## src/rtl/fx_writeback_unit.sv

```systemverilog
// FX result writeback: in-order result queue feeding the GPR write port,
// with CR0 generation from the head entry and architected XER SO/OV/CA tracking.
module fx_writeback_unit #(
    parameter int unsigned DEPTH      = 4,
    parameter int unsigned FXUnitCode = 0
) (
    input  logic        clock_i,
    input  logic        reset_i,
    input  logic        outputEnable_i,
    input  logic [1:0]  functionalUnitCode_i,
    input  logic        is64Bit_i,
    input  logic [5:0]  regWritebackAddress_i,
    input  logic [63:0] regWritebackVal_i,
    input  logic        conditionRegWriteEnable_i,
    input  logic        carry_i,
    input  logic        overflow_i,
    input  logic        gprWriteReady_i,
    output logic        gprWriteEnable_o,
    output logic [5:0]  gprWriteAddress_o,
    output logic [63:0] gprWriteData_o,
    output logic        crWriteEnable_o,
    output logic [3:0]  crField_o,
    output logic        xerSO_o,
    output logic        xerOV_o,
    output logic        xerCA_o,
    output logic        stall_o,
    output logic        dropError_o
);

    localparam int unsigned PTR_W  = $clog2(DEPTH);
    localparam int unsigned CNT_W  = $clog2(DEPTH + 1);
    localparam int unsigned ADDR_W = 6;
    localparam int unsigned DATA_W = 64;

    typedef struct packed {
        logic [ADDR_W-1:0] addr;
        logic [DATA_W-1:0] val;
        logic              is64;
        logic              cr_en;
        logic              carry;
        logic              overflow;
    } entry_t;

    entry_t            mem [DEPTH];
    entry_t            head;
    logic [PTR_W-1:0]  rd_ptr;
    logic [PTR_W-1:0]  wr_ptr;
    logic [CNT_W-1:0]  count;
    logic              empty;
    logic              full;
    logic              hit;
    logic              enq;
    logic              deq;
    logic              drop;
    logic              neg;
    logic              zero;
    logic              xer_so;
    logic              xer_ov;
    logic              xer_ca;
    logic              drop_q;

    // Queue control; a full queue still accepts when the head leaves this cycle
    always_comb begin
        empty = (count == '0);
        full  = (count == CNT_W'(DEPTH));
        head  = mem[rd_ptr];
        hit   = outputEnable_i && (functionalUnitCode_i == 2'(FXUnitCode));
        deq   = !empty && gprWriteReady_i;
        enq   = hit && (!full || deq);
        drop  = hit && full && !deq;
    end

    // CR0 sign/zero test on the full doubleword or the low word (bits 32:63)
    always_comb begin
        neg  = head.is64 ? head.val[63] : head.val[31];
        zero = head.is64 ? (head.val == '0) : (head.val[31:0] == 32'd0);
    end

    always_comb begin
        gprWriteEnable_o  = !empty;
        gprWriteAddress_o = empty ? '0 : head.addr;
        gprWriteData_o    = empty ? '0 : head.val;
        crWriteEnable_o   = !empty && head.cr_en;
        crField_o[3]      = !empty && neg;
        crField_o[2]      = !empty && !neg && !zero;
        crField_o[1]      = !empty && zero;
        crField_o[0]      = xer_so || (!empty && head.overflow);
        xerSO_o           = xer_so;
        xerOV_o           = xer_ov;
        xerCA_o           = xer_ca;
        stall_o           = (count >= CNT_W'(DEPTH - 1));
        dropError_o       = drop_q;
    end

    // Entry storage needs no reset: it is only observed through count
    always_ff @(posedge clock_i) begin
        if (enq) begin
            mem[wr_ptr] <= '{addr:     regWritebackAddress_i,
                             val:      regWritebackVal_i,
                             is64:     is64Bit_i,
                             cr_en:    conditionRegWriteEnable_i,
                             carry:    carry_i,
                             overflow: overflow_i};
        end
    end

    always_ff @(posedge clock_i or negedge reset_i) begin
        if (!reset_i) begin
            rd_ptr <= '0;
            wr_ptr <= '0;
            count  <= '0;
            xer_so <= 1'b0;
            xer_ov <= 1'b0;
            xer_ca <= 1'b0;
            drop_q <= 1'b0;
        end else begin
            drop_q <= drop;
            if (enq) begin
                wr_ptr <= PTR_W'(wr_ptr + PTR_W'(1));
            end
            if (deq) begin
                rd_ptr <= PTR_W'(rd_ptr + PTR_W'(1));
                xer_ca <= head.carry;
                xer_ov <= head.overflow;
                xer_so <= xer_so || head.overflow;
            end
            if (enq && !deq) begin
                count <= CNT_W'(count + CNT_W'(1));
            end else if (deq && !enq) begin
                count <= CNT_W'(count - CNT_W'(1));
            end
        end
    end

endmodule

```

## config.mk

```make
export PLATFORM = ihp-sg13g2
export DESIGN_NAME = fx_writeback_unit
export DESIGN_NICKNAME = d
export VERILOG_FILES = /design/src/rtl/fx_writeback_unit.sv
export SDC_FILE = /design/constraint.sdc
export NUM_CORES = 1
export LEC_CHECK = 0
export BUFFER_PORTS_ARGS = -buffer_cell sg13g2_buf_2
export CAP_MARGIN = 0
export CORE_MARGIN = 25
export CORE_UTILIZATION = 45
export CTS_BUF_LIST = sg13g2_buf_4 sg13g2_buf_8
export DETAILED_ROUTE_END_ITERATION = 10
export GPL_TIMING_DRIVEN = 0
export PLACE_DENSITY = 0.66
export SETUP_SLACK_MARGIN = 0.05
export SYNTH_ARGS = -nofsm -noshare
export SYNTH_HDL_FRONTEND = slang
export SYNTH_SLANG_ARGS = --single-unit
```

## constraint.sdc

```tcl
create_clock -name clock_i -period 2.3 [get_ports clock_i]
set_input_delay 0.23 -clock clock_i [delete_from_list [all_inputs] [get_ports clock_i]]
set_output_delay 0.23 -clock clock_i [all_outputs]
set_load 0.005 [all_outputs]
```

* After elaboration in Yosys (flattened, before gate mapping) *
Memories as Yosys holds them, arrays and structs flattened.
Cells that the tools add are included.

word-level totals
  bits in registers = 11
  RAM bits = 296
  input bits = 80
  output and inout port bits = 81
  logic and storage cells = 49
  memories = 1

memory list
  name  words  width  rd ports  clocked after Yosys merged registers in  wr ports  RTL line  RTL
  mem   4      74     1         0                                        1         44        entry_t mem [DEPTH];

cells by class
  add/subtract/negate cells = 4
  magnitude comparators = 1
  eq/ne operators = 1
  muxes and demuxes = 8
  reductions and logical operators = 27

operator list
  cell                 number
  $logic_not 64->1     1
  $mux 64              1
  $logic_not 32->1     1
  $logic_and 1x1->1    13
  $logic_not 1->1      6
  $mux 3               2
  $mux 6               1
  $add 2x1->2 const B  2
  $mux 1               4
  $add 3x1->3 const B  1
  $eq 3x3->1 const B   1
  $ge 3x2->1 const B   1
  $logic_not 3->1      1
  $logic_or 1x1->1     3
  $sub 3x1->3 const B  1
  $logic_not 2->1      1
  $reduce_bool 2->1    1

* Longest topological paths before layout *
Gate-level depths: netlist of run 1.

  depth after elaboration = 9
  depth in mapped cells = 10
  gate-level depth less buffers = 5

* Worst setup path before layout of run 1 *
No wires, ideal clock.

  path kind = reg2out
  start point = register rd_ptr[0]
  end point = output port crField_o[1]
  data arrival time = 1.172 ns
  data required time = 2.070 ns
  setup slack = 0.898 ns
  stages on the path, launching flop included = 9
  cells stage by stage = dfrbpq_1 -> buf_16 -> buf_16 -> buf_16 -> mux4_1 -> nor4_2 -> nand4_1 -> nor2_2 -> and3_1

between the ends
  word-level cells in the longest chain between the ends = 4

RTL lines
  what                                                  RTL line  RTL
  start: declaration                                    46        logic [PTR_W-1:0] rd_ptr;
  start signal: assignment                              122       rd_ptr <= PTR_W'(rd_ptr + PTR_W'(1));
  $mem_v2 4x74 (*)                                      -
  $logic_not 64->1 or $logic_not 32->1 (tied branches)  76        zero = head.is64 ? (head.val == '0) : (head.val[31:0] == 32'd0);
  $mux 1 (*)                                            76
  $logic_and 1x1->1 (*)                                 86        crField_o[1] = !empty && zero;
  end: declaration                                      22        output logic [3:0] crField_o,

Mark *: on every way between the ends. The rest lies on a longest branch, timed or not.

* Worst setup path in the final report of run 1 *
Ends and elaborated chain as after synthesis.

==> results of run 1 <==
[registers in the layout (all words and copies together), names as in the netlist]
register and cells:
mem 296, count 3, rd_ptr 2, wr_ptr 2
dropError_o 1, xerCA_o 1, xerOV_o 1, xerSO_o 1
[logic make-up (layout without fill, tap and decap cells)]
family | after synthesis | in the layout | share of synthesized area (%)
buf+inv | 73 | 355 | 4.792
mux | 373 | 373 | 31.65
other cells | 1 | 296 | 0.02786
xor+xnor | 5 | 5 | 0.2786
simple gates | 121 | 121 | 5.029
compound gates | 12 | 12 | 0.4876
flops | 307 | 307 | 57.73
[metal layers]
layer	track usage (%)	up-vias	wire, µm
Metal1	-	4474	-
Metal2	18.70	3858	27350
Metal3	13.57	24	24220
Metal4	0	0	220
Metal5	0	-	0
[synthesized netlist by cell type, drive strengths merged, types with 4 or more instances]
cell    count  area [µm²]
buf        69        1225
dfrbpq    307       15040
inv         4       23.59
mux2      299        5425
mux4       74        2820
nand2       7       50.80
nand4       6       65.32
nor2b      72       653.2
nor4       17       337.5
o21ai       5       45.36
xnor2       5       72.58
[final timing paths]
| path | startpoint | slack [ps] | cells after the start | end |
|---|---|---|---|---|
| worst min-delay path | gprWriteReady_i | 110 | 3 | xerOV_o |
| max in group asynchronous | reset_i | 1840 | 2 | rd_ptr[0] |
| worst min register to register | xerOV_o | 300 | 2 | xerOV_o |
| min in group asynchronous | reset_i | 140 | 1 | xerCA_o |
| worst max-delay path | rd_ptr[0] | -20 | 12 | crField_o[1] |
| worst max register to register | count[1] | 280 | 12 | mem[3][70] |
[per-stage QoR]
step	cells	utilization, %	total power, mW	instance area, µm²
5_1_grt	1469	55.52	23.00	31730
3_3_place_gp	1346	51.85	18.49	29630
4_1_cts	1469	55.46	22.14	31700
2_1_floorplan	1187	-	16.40	28190
6_report	1469	55.52	21.99	31730
3_5_place_dp	1406	52.61	18.87	30070
[worst max-delay path: cells and delay by family, from the launching register on]
family	cells	cell delay (ps)
multiplexers	1	270
flip-flops	1	210
AND/OR/NAND/NOR	4	790
buffers and inverters	7	520
[what timing repair did]
action | in CTS | in global routing
setup buffers | 12 | 0
pin swaps | 7 | 4
resized for setup | 48 | 6
setup endpoints to repair | 39 | 108
[power by group]
| part | internal, mW | switching, mW |
|---|---|---|
| Clock | 1.58 | 1.35 |
| Combinational | 4.65 | 2.85 |
| Sequential | 10.7 | 0.834 |
| Total | 17.0 | 5.04 |
[layout make-up]
| class | instances | area (µm²) | area share, % |
|---|---|---|---|
| sequential | 307 | 15040 | 47.41 |
| clock inverter | 2 | 16.33 | 0.05146 |
| clock buffer | 49 | 1156 | 3.642 |
| timing repair buffer | 231 | 2306 | 7.267 |
| tie | 296 | 2148 | 6.770 |
| buffer | 69 | 1274 | 4.014 |
| multi-input combinational | 511 | 9765 | 30.77 |
| inverter | 4 | 23.59 | 0.07433 |
==> metrics.md, run 1 <==
| Metric | Value |
|---|---|
| H-tree levels | 3 |
| Worst setup margin | -15.00 ps |
| DR WL/cell | 35.26 µm |
| Worst hold margin | 114.2 ps |
| Die Height | 290.6 µm |
| Final #Nets | 1548 |
| Fin. max-slew vios | 0 |
| First-pass GRT wire length | 75.46 mm |
| Final setup fails | 1 |
| Die Wd | 290.6 µm |
| Clock Pin Slew Worst Setup and Hold Paths | 30 ps |
| Via density | 5.688 |
| DIE AREA | 84450 µm² |
| Pin count of the biggest net entering global routing | 9 |
| ANT nets after route | 0 |
| CTS tree | done |
| Vias in the first global route | 9518 |
| Clock skew | 9.795 ps |
| Total CTS buffers | 48 |
| Max-Slew Margin vs Limit | 84.00% |
| Antenna violations before repair | 0 |
| Maximum vdd ir drop | 10500 µV |
| Hold Vio Cnt, Final | 0 |
| Biggest cell delay along the critical path | 340 ps |
| Core area | 57150 µm² |
| Syn Inst Count | 892 |
| Tapcells | 0 |
| Max Fclk | 432.0 MHz |
| Failing checks | negative setup slack |
| Vias post-DR | 8356 |
| Status | complete, but fails checks |
| Max_cap viols | 0 |
| Final WL | 51.79 mm |
| Crit. End Element | output port |
| FF+latch count, synth | 307 |
| Fill count | 2869 |
| Power Density | 693.0 nW/µm² |
| Post-route DRC | 0 |
| Max-fanout violation count | 0 |
| Pre-antenna DRT Iters | 4 |
| CP Launch Type | flop |
| LEAKAGE | 1831 nW |
| Seq/Total Area, Yosys | 57.73% |
| Clk Latency, worst-skew pair | 290 ps |
| Tcrit/Tclk final | 100.7% |
| Area grow syn2layout | 21.81% |
| Crit path required time | 2070 ps |
| Commonest non-fill, non-tap cell in the layout | dfrbpq_1 |
| Synth unique cells | 32 |
| Root Driver | buf_8 |
| # diodes | 0 |
| Worst Hold Class | in -> reg |
| Num rows | 63 |
| CP max FO | 4 |
| Final worst path period need | 2315 ps |
| Slowest CP cell | nand4_1 |
| Post-DP HPWL | 40.10 mm |
| Setup_tns | -15.00 ps |
| CTS Hold Bufs | 0 |
| Placer Congestion | 0.5300 |
| Commonest cells after routing, fill and taps aside | dfrbpq_1, mux2_1, tiehi, buf_2, mux4_1 |
| Slew @ Worst Pin | 401.3 ps |
| Kind of critical path | reg -> out |
| Cell Chain, Critical Path | buf_16, buf_16, buf_16, buf_16, buf_16, buf_2, mux4_1, nor4_2, nand4_1, nor2_2, and3_1, buf_2 |
| Top_reg_cell synth | dfrbpq_1 |
| Synth Warn # | 1 |
| # port buffers | 159 |
| CTS Sinks | 307 |
| Share of layout cells above drive strength 1 | 21.17% |
| I/O pin total | 161 |
| CTS Buffer Depth | 3 |
| Setup slack at placement | -855.9 ps |
| Total GRT Usage | 7.948% |
| Crit path top cell by count | buf_16 |
| Mapped Area | 26050 µm² |
| GR Overflow Total | 0 |
| Syn Area/Cell | 29.20 µm² |
| Initial Util | 45.58% |
| CP arrival | 2090 ps |
| RSZ-0062 raised after global routing | yes |
| Detailed Route Iter0 Violations | 304 |
No activity file was read; power rests on OpenSTA's default activity.
==> run 2, diff against run 1 <==
- CORE_ASPECT_RATIO: not set -> 2
- SLEW_MARGIN: not set -> 5
==> metrics.md, run 2 (synthesis gave the netlist of run 1 again) <==
| Metric | Value |
|---|---|
| Status | completed |
| Post-DP HPWL | 43.82 mm (+9.3%) |
| CTS Sinks | 307 (unchanged) |
| Hold worst-path end | rd_ptr[1] |
| CP top delay family | simple AND/OR/NAND/NOR gates |
| Via density | 5.781 (+1.6%) |
| Setup slack, reg-to-reg | 220 ps (-60 ps) |
| Post-route DRC | 0 (unchanged) |
| Hold wc startpoint | gprWriteReady_i |
| Die Wd | 220.1 µm (-24%) |
| Metal4 routed WL | 784 µm (+260%) |
| CP bufs+invs | 4 (-3) |
| ANT nets after route | 0 (unchanged) |
| Vias post-DR | 8509 (+1.8%) |
| Tcrit/Tclk final | 98.72% (-1.9 points) |
| DP Cell Count | 1405 (-0.071%) |
| Commonest non-fill, non-tap cell in the layout | dfrbpq_1 |
| Final worst path period need | 2270 ps (-44.51 ps) |
| Kind of critical path | reg -> out |
| RSZ-0062 raised after global routing | yes |
| Final WL | 54.97 mm (+6.1%) |
| Antenna violations before repair | 0 (unchanged) |
| CTS Hold Bufs | 0 (unchanged) |
| Core area | 57000 µm² (-0.26%) |
| Clk Latency, worst-skew pair | 300 ps (about the same) |
| Crit. End Element | output port |
| Detailed Route Iter0 Violations | 433 (+42%) |
| H-tree levels | 3 (unchanged) |
| Slew @ Worst Pin | 383.4 ps (-17.92 ps) |
| Filler-free cell count of the finished design | 1472 (+0.20%) |
| Final #Nets | 1552 (+0.26%) |
| Share of layout cells above drive strength 1 | 21.13% (-0.043 points) |
| DIE AREA | 85910 µm² (+1.7%) |
| CP max FO | 8 (+4) |
| Worst reg2reg path startpoint | count[1] |
| Pre-antenna DRT Iters | 4 (unchanged) |
| Crit path required time | 2070 ps (about the same) |
| Num rows | 89 (+41%) |
| # port buffers | 159 (unchanged) |
| Max-fanout violation count | 0 (unchanged) |
| Hold Vio Cnt, Final | 0 (unchanged) |
| CTS tree | done |
| Max_cap viols | 0 (unchanged) |
| Placement-stage cell area | 30060 µm² (about the same) |
| DR WL/cell | 37.34 µm (+5.9%) |
| Placer Congestion | 0.5292 (-0.15%) |
| Hold path cells | 3 (unchanged) |
| Most flops, register | mem |
| Max-Slew Margin vs Limit | 84.71% (+0.71 points) |
| Power Density | 697.8 nW/µm² (+0.69%) |
| Total GRT Usage | 8.484% (+0.54 points) |
| Fin. max-slew vios | 0 (unchanged) |
| Commonest cells after routing, fill and taps aside | dfrbpq_1, mux2_1, tiehi, buf_2, buf_8 |
| I/O pin total | 161 (unchanged) |
| Final Total Pwr | 22.23 mW (+1.1%) |
| Metal2 WL | 32.20 mm (+18%) |
| CP Launch Type | flop |
| Metal3 Wirelength | 21.99 mm (-9.2%) |
| Worst Hold Class | in -> reg |
| Slowest CP cell | nand4_1 |
| Top Registers | mem: 296 flops, count: 3 flops |
| CTS Buffer Depth | 3 (unchanged) |
| Number of flip-flops in the largest register | 296 (unchanged) |
| Root Driver | buf_8 |
| Area grow syn2layout | 22.27% |
| Worst r2r path cells | 13 (+1) |
| Pin count of the biggest net entering global routing | 11 (+2) |
| Cell Chain, Critical Path | buf_8, buf_4, buf_2, mux4_1, nor4_2, nand4_1, o21ai_1, and3_1, buf_2 |
| Worst r2r dst | mem[1][41] |
| Maximum vdd ir drop | 9296 µV (-11%) |
| Die Height | 390.3 µm (+34%) |
| CP arrival | 2040 ps (-50 ps) |
| First-pass GRT wire length | 79.01 mm (+4.7%) |
| Total CTS buffers | 48 (unchanged) |
| Initial Util | 45.70% (+0.12 points) |
| Vias in the first global route | 9550 (+0.34%) |
| GR Overflow Total | 0 (unchanged) |
| Tapcells | 0 (unchanged) |
| Max Fclk | 440.4 MHz (+2.0%) |
| Clock skew | 6.860 ps (-2.934 ps) |
| Biggest cell delay along the critical path | 320 ps (-20 ps) |
| # diodes | 0 (unchanged) |
| Finished Cell Area | 31850 µm² (+0.38%) |
| Crit path top cell by count | buf_2 |
| Clock Pin Slew Worst Setup and Hold Paths | 30 ps (about the same) |
| LEAKAGE | 1799 nW (-1.8%) |
| Final setup fails | 0 (-1) |
## run 2: worst min-delay path, stage by stage
cell     delay [ps]
buf_8            60
nand3_1          40
xnor2_1          50
## run 2: final cells by class
class                           instances  area, µm²
Timing Repair Buffer                  235       2433
Tie cell                              296       2148
Buffer                                 69       1272
Multi-Input combinational cell        511       9765
Sequential cell                       307      15040
Inverter                                4      23.59
Clock inverter                          1      10.89
Clock buffer                           49       1156
Fill cell                            2920      25150
## run 2: worst max-delay path by stage
stage | from | end | depth (start not counted)
floorplan | rd_ptr[0] | crField_o[1] | 8
global placement | rd_ptr[0] | crField_o[1] | 8
detailed placement | rd_ptr[0] | crField_o[1] | 11
CTS | rd_ptr[0] | crField_o[1] | 11
global route | rd_ptr[0] | crField_o[1] | 11
finish | rd_ptr[1] | crField_o[1] | 9
## run 2: report_power, final
part	internal (mW)	total, mW	switching [mW]
logic	4.74	7.72	2.98
registers	10.7	11.6	0.864
clock network	1.58	2.91	1.33
total	17.0	22.2	5.18
## run 2: what timing repair did
| action | CTS | global route |
|---|---|---|
| gates resized for setup | 57 | 5 |
| setup buffers | 13 | 3 |
| endpoints found under the setup margin | 59 | 8 |
| pin swaps | 9 | 8 |
## run 2: layer usage
layer | up-vias | global-route usage [%] | part of all wire, %
Metal5 | - | 0 | 0
Metal4 | 0 | 0 | 1.4
Metal3 | 68 | 11.98 | 40
Metal2 | 3945 | 23.06 | 59
Metal1 | 4496 | - | -
## run 2: metrics by stage
stage	TNS, ps	hold WS, ps	util [%]	worst slack (ps)
global placement	0	279.9	51.98	245.5
floorplan	0	273.6	-	897.6
detailed placement	-4741	294.0	52.74	-726.9
finish	0	121.3	55.88	29.51
global route	-239.7	71.13	55.88	-134.1
CTS	-22.90	91.68	55.73	-22.90
==> run 3, diff against run 2 <==
- CORE_ASPECT_RATIO: 2 -> 0.6
==> metrics.md, run 3 (synthesis gave the netlist of run 1 again) <==
| Metric | Value |
|---|---|
| Status | completed |
| Cell Chain, Critical Path | buf_16, buf_16, buf_16, buf_2, mux4_1, nor4_2, nand4_1, o21ai_1, and3_1, buf_2 |
| Net Sw Frac | 23.20% (-0.088 points) |
| Clk Latency, worst-skew pair | 290 ps (about the same) |
| RSZ-0062 raised after global routing | yes |
| LEAKAGE | 1771 nW (-1.6%) |
| CTS Hold Bufs | 0 (unchanged) |
| Setup_tns | 0 ps (unchanged) |
| Fin util | 56.53% (+0.65 points) |
| Worst reg2reg path startpoint | count[1] |
| Filler-free cell count of the finished design | 1466 (-0.41%) |
| Fin. max-slew vios | 0 (unchanged) |
| Crit. path cell count | 10 (+1) |
| Detailed Route Iter0 Violations | 356 (-18%) |
| Num rows | 48 (-46%) |
| H-tree levels | 3 (unchanged) |
| Power Density | 696.5 nW/µm² (-0.18%) |
| Pin count of the biggest net entering global routing | 11 (unchanged) |
| Biggest cell delay along the critical path | 280 ps (-40 ps) |
| Share of layout cells above drive strength 1 | 21.28% (+0.15 points) |
| Vias post-DR | 8235 (-3.2%) |
| Max Fclk | 454.8 MHz (+3.3%) |
| CP bufs+invs | 5 (+1) |
| Antenna violations before repair | 0 (unchanged) |
| Crit path top cell by count | buf_16 |
| Total CTS buffers | 48 (unchanged) |
| Pre-antenna DRT Iters | 4 (unchanged) |
| First-pass GRT wire length | 77.13 mm (-2.4%) |
| Crit. End Element | output port |
| Comb pwr share | 34.4% (-0.3 points) |
| Psw | 5.140 mW (-0.71%) |
| # port buffers | 159 (unchanged) |
| Area grow syn2layout | 22.09% |
| Post-route DRC | 0 (unchanged) |
| Die Height | 236.4 µm (-39%) |
| Worst r2r path cells | 12 (-1) |
| Slew @ Worst Pin | 439.7 ps (+56.34 ps) |
| Die Wd | 360.6 µm (+64%) |
| Crit path required time | 2070 ps (about the same) |
| CP max FO | 7 (-1) |
| CP Launch Type | flop |
| Final WL | 53.29 mm (-3.1%) |
| CTS tree | done |
| Clock Pin Slew Worst Setup and Hold Paths | 30 ps (about the same) |
| Max-Slew Margin vs Limit | 82.46% (-2.2 points) |
| CTS Sinks | 307 (unchanged) |
| DP Cell Count | 1405 (unchanged) |
| Slowest CP cell | mux4_1 |
| CP arrival | 1970 ps (-70 ps) |
| Via density | 5.617 (-2.8%) |
| Hold Vio Cnt, Final | 0 (unchanged) |
| I/O pin total | 161 (unchanged) |
| CP startpoint | rd_ptr[0] |
| Maximum vdd ir drop | 8553 µV (-8.0%) |
| Hold path cells | 3 (unchanged) |
| Seq pwr share | 52.3% (about the same) |
| Most flops, register | mem |
| GR Overflow Total | 0 (unchanged) |
| Final #Nets | 1546 (-0.39%) |
| Final Total Pwr | 22.15 mW (-0.33%) |
| Number of flip-flops in the largest register | 296 (unchanged) |
| Vias in the first global route | 9451 (-1.0%) |
| Final worst path period need | 2199 ps (-71.93 ps) |
| Commonest cells after routing, fill and taps aside | dfrbpq_1, mux2_1, tiehi, buf_2, buf_8 |
| Area of the multi-input gates | 9776 µm² (+0.11%) |
| DIE AREA | 85240 µm² (-0.78%) |
| Worst setup margin | 101.4 ps (+71.93 ps) |
| Max-fanout violation count | 0 (unchanged) |
| Worst hold margin | 143.3 ps (+22.01 ps) |
| P_int | 17.01 mW (-0.22%) |
| Kind of critical path | reg -> out |
| Final setup fails | 0 (unchanged) |
| # diodes | 0 (unchanged) |
| Total GRT Usage | 8.117% (-0.37 points) |
| Tcrit/Tclk final | 95.59% (-3.1 points) |
| Fill count | 2790 (-4.5%) |
| Initial Util | 46.30% (+0.60 points) |
| Register area | 15040 µm² (unchanged) |
| Commonest non-fill, non-tap cell in the layout | dfrbpq_1 |
| CP top delay family | simple AND/OR/NAND/NOR gates |
| Worst Hold Class | in -> reg |
| Hold wc startpoint | gprWriteReady_i |
| Tapcells | 0 (unchanged) |
| Core area | 56260 µm² (-1.3%) |
| Finished Cell Area | 31800 µm² (-0.15%) |
| CTS Buffer Depth | 3 (unchanged) |
| ANT nets after route | 0 (unchanged) |
| DR WL/cell | 36.35 µm (-2.7%) |
| Post-DP HPWL | 41.91 mm (-4.4%) |
| Root Driver | buf_8 |
| Max_cap viols | 0 (unchanged) |
| Placement-stage cell area | 30060 µm² (unchanged) |
| Clock skew | 9.552 ps (+2.691 ps) |
| Top Registers | mem: 296 flops, count: 3 flops |
| Placer Congestion | 0.5010 (-5.3%) |
| Clock power frac | 13.3% (+0.2 points) |
| Setup slack at placement | -556.0 ps (+171.0 ps) |
[run 3: cell types whose count changed in the layout (fill, tap and decap cells not counted), sizes merged]
| cell | before | now |
|---|---|---|
| buf | 353 | 347 |
[run 3: routing by layer]
metal   share of wire, %  up-vias  GRT usage [%]  wire, µm
Metal1                 -     4460              -         -
Metal2                49     3736          17.69     26170
Metal3                50       39          15.01     26840
Metal4              0.52        0              0       279
Metal5                 0        -              0         0
[run 3: what timing repair did]
action | in CTS | in global routing
setup buffers | 10 | 0
resized for setup | 53 | 11
setup endpoints to repair | 48 | 75
cloned | 0 | 0
pin swaps | 9 | 6
hold endpoints to repair | 0 | 0
[run 3: final cells by class]
cell class,count,share of cell area (%)
clock inverter,1,0.03423
timing repair buffer,229,7.325
buffer,69,4.136
tie,296,6.755
clock buffer,49,3.634
sequential,307,47.30
multi-input combinational,511,30.74
inverter,4,0.07417
[run 3: power groups by stage]
stage / clock, mW / sequential [mW] / combinational (mW)
after detailed placement: 0 / 11.7 / 7.27
after global routing: 3.17 / 11.8 / 8.25
after CTS: 2.97 / 11.6 / 7.68
final: 2.95 / 11.6 / 7.62
after floorplan: 0 / 11.3 / 5.08
after global placement: 0 / 11.6 / 6.92
[run 3: worst register-to-register path, stage delays in order, from the launching register on]
cell and delay, ps:
dfrbpq_1 180, buf_8 70, buf_1 130, nor2_1 80
nand3b_1 90, buf_2 110, nand4_1 50, buf_1 90
buf_4 120, buf_1 310, buf_4 230, buf_1 260
mux2_1 230
[run 3: worst paths after layout]
path | endpoint | slack [ps]
worst max-delay path | crField_o[1] | 100
worst min-delay path | rd_ptr[1] | 140
worst max register to register | mem[2][35] | 240
worst min register to register | xerOV_o | 300
max in group asynchronous | count[2] | 1820
min in group asynchronous | wr_ptr[1] | 150
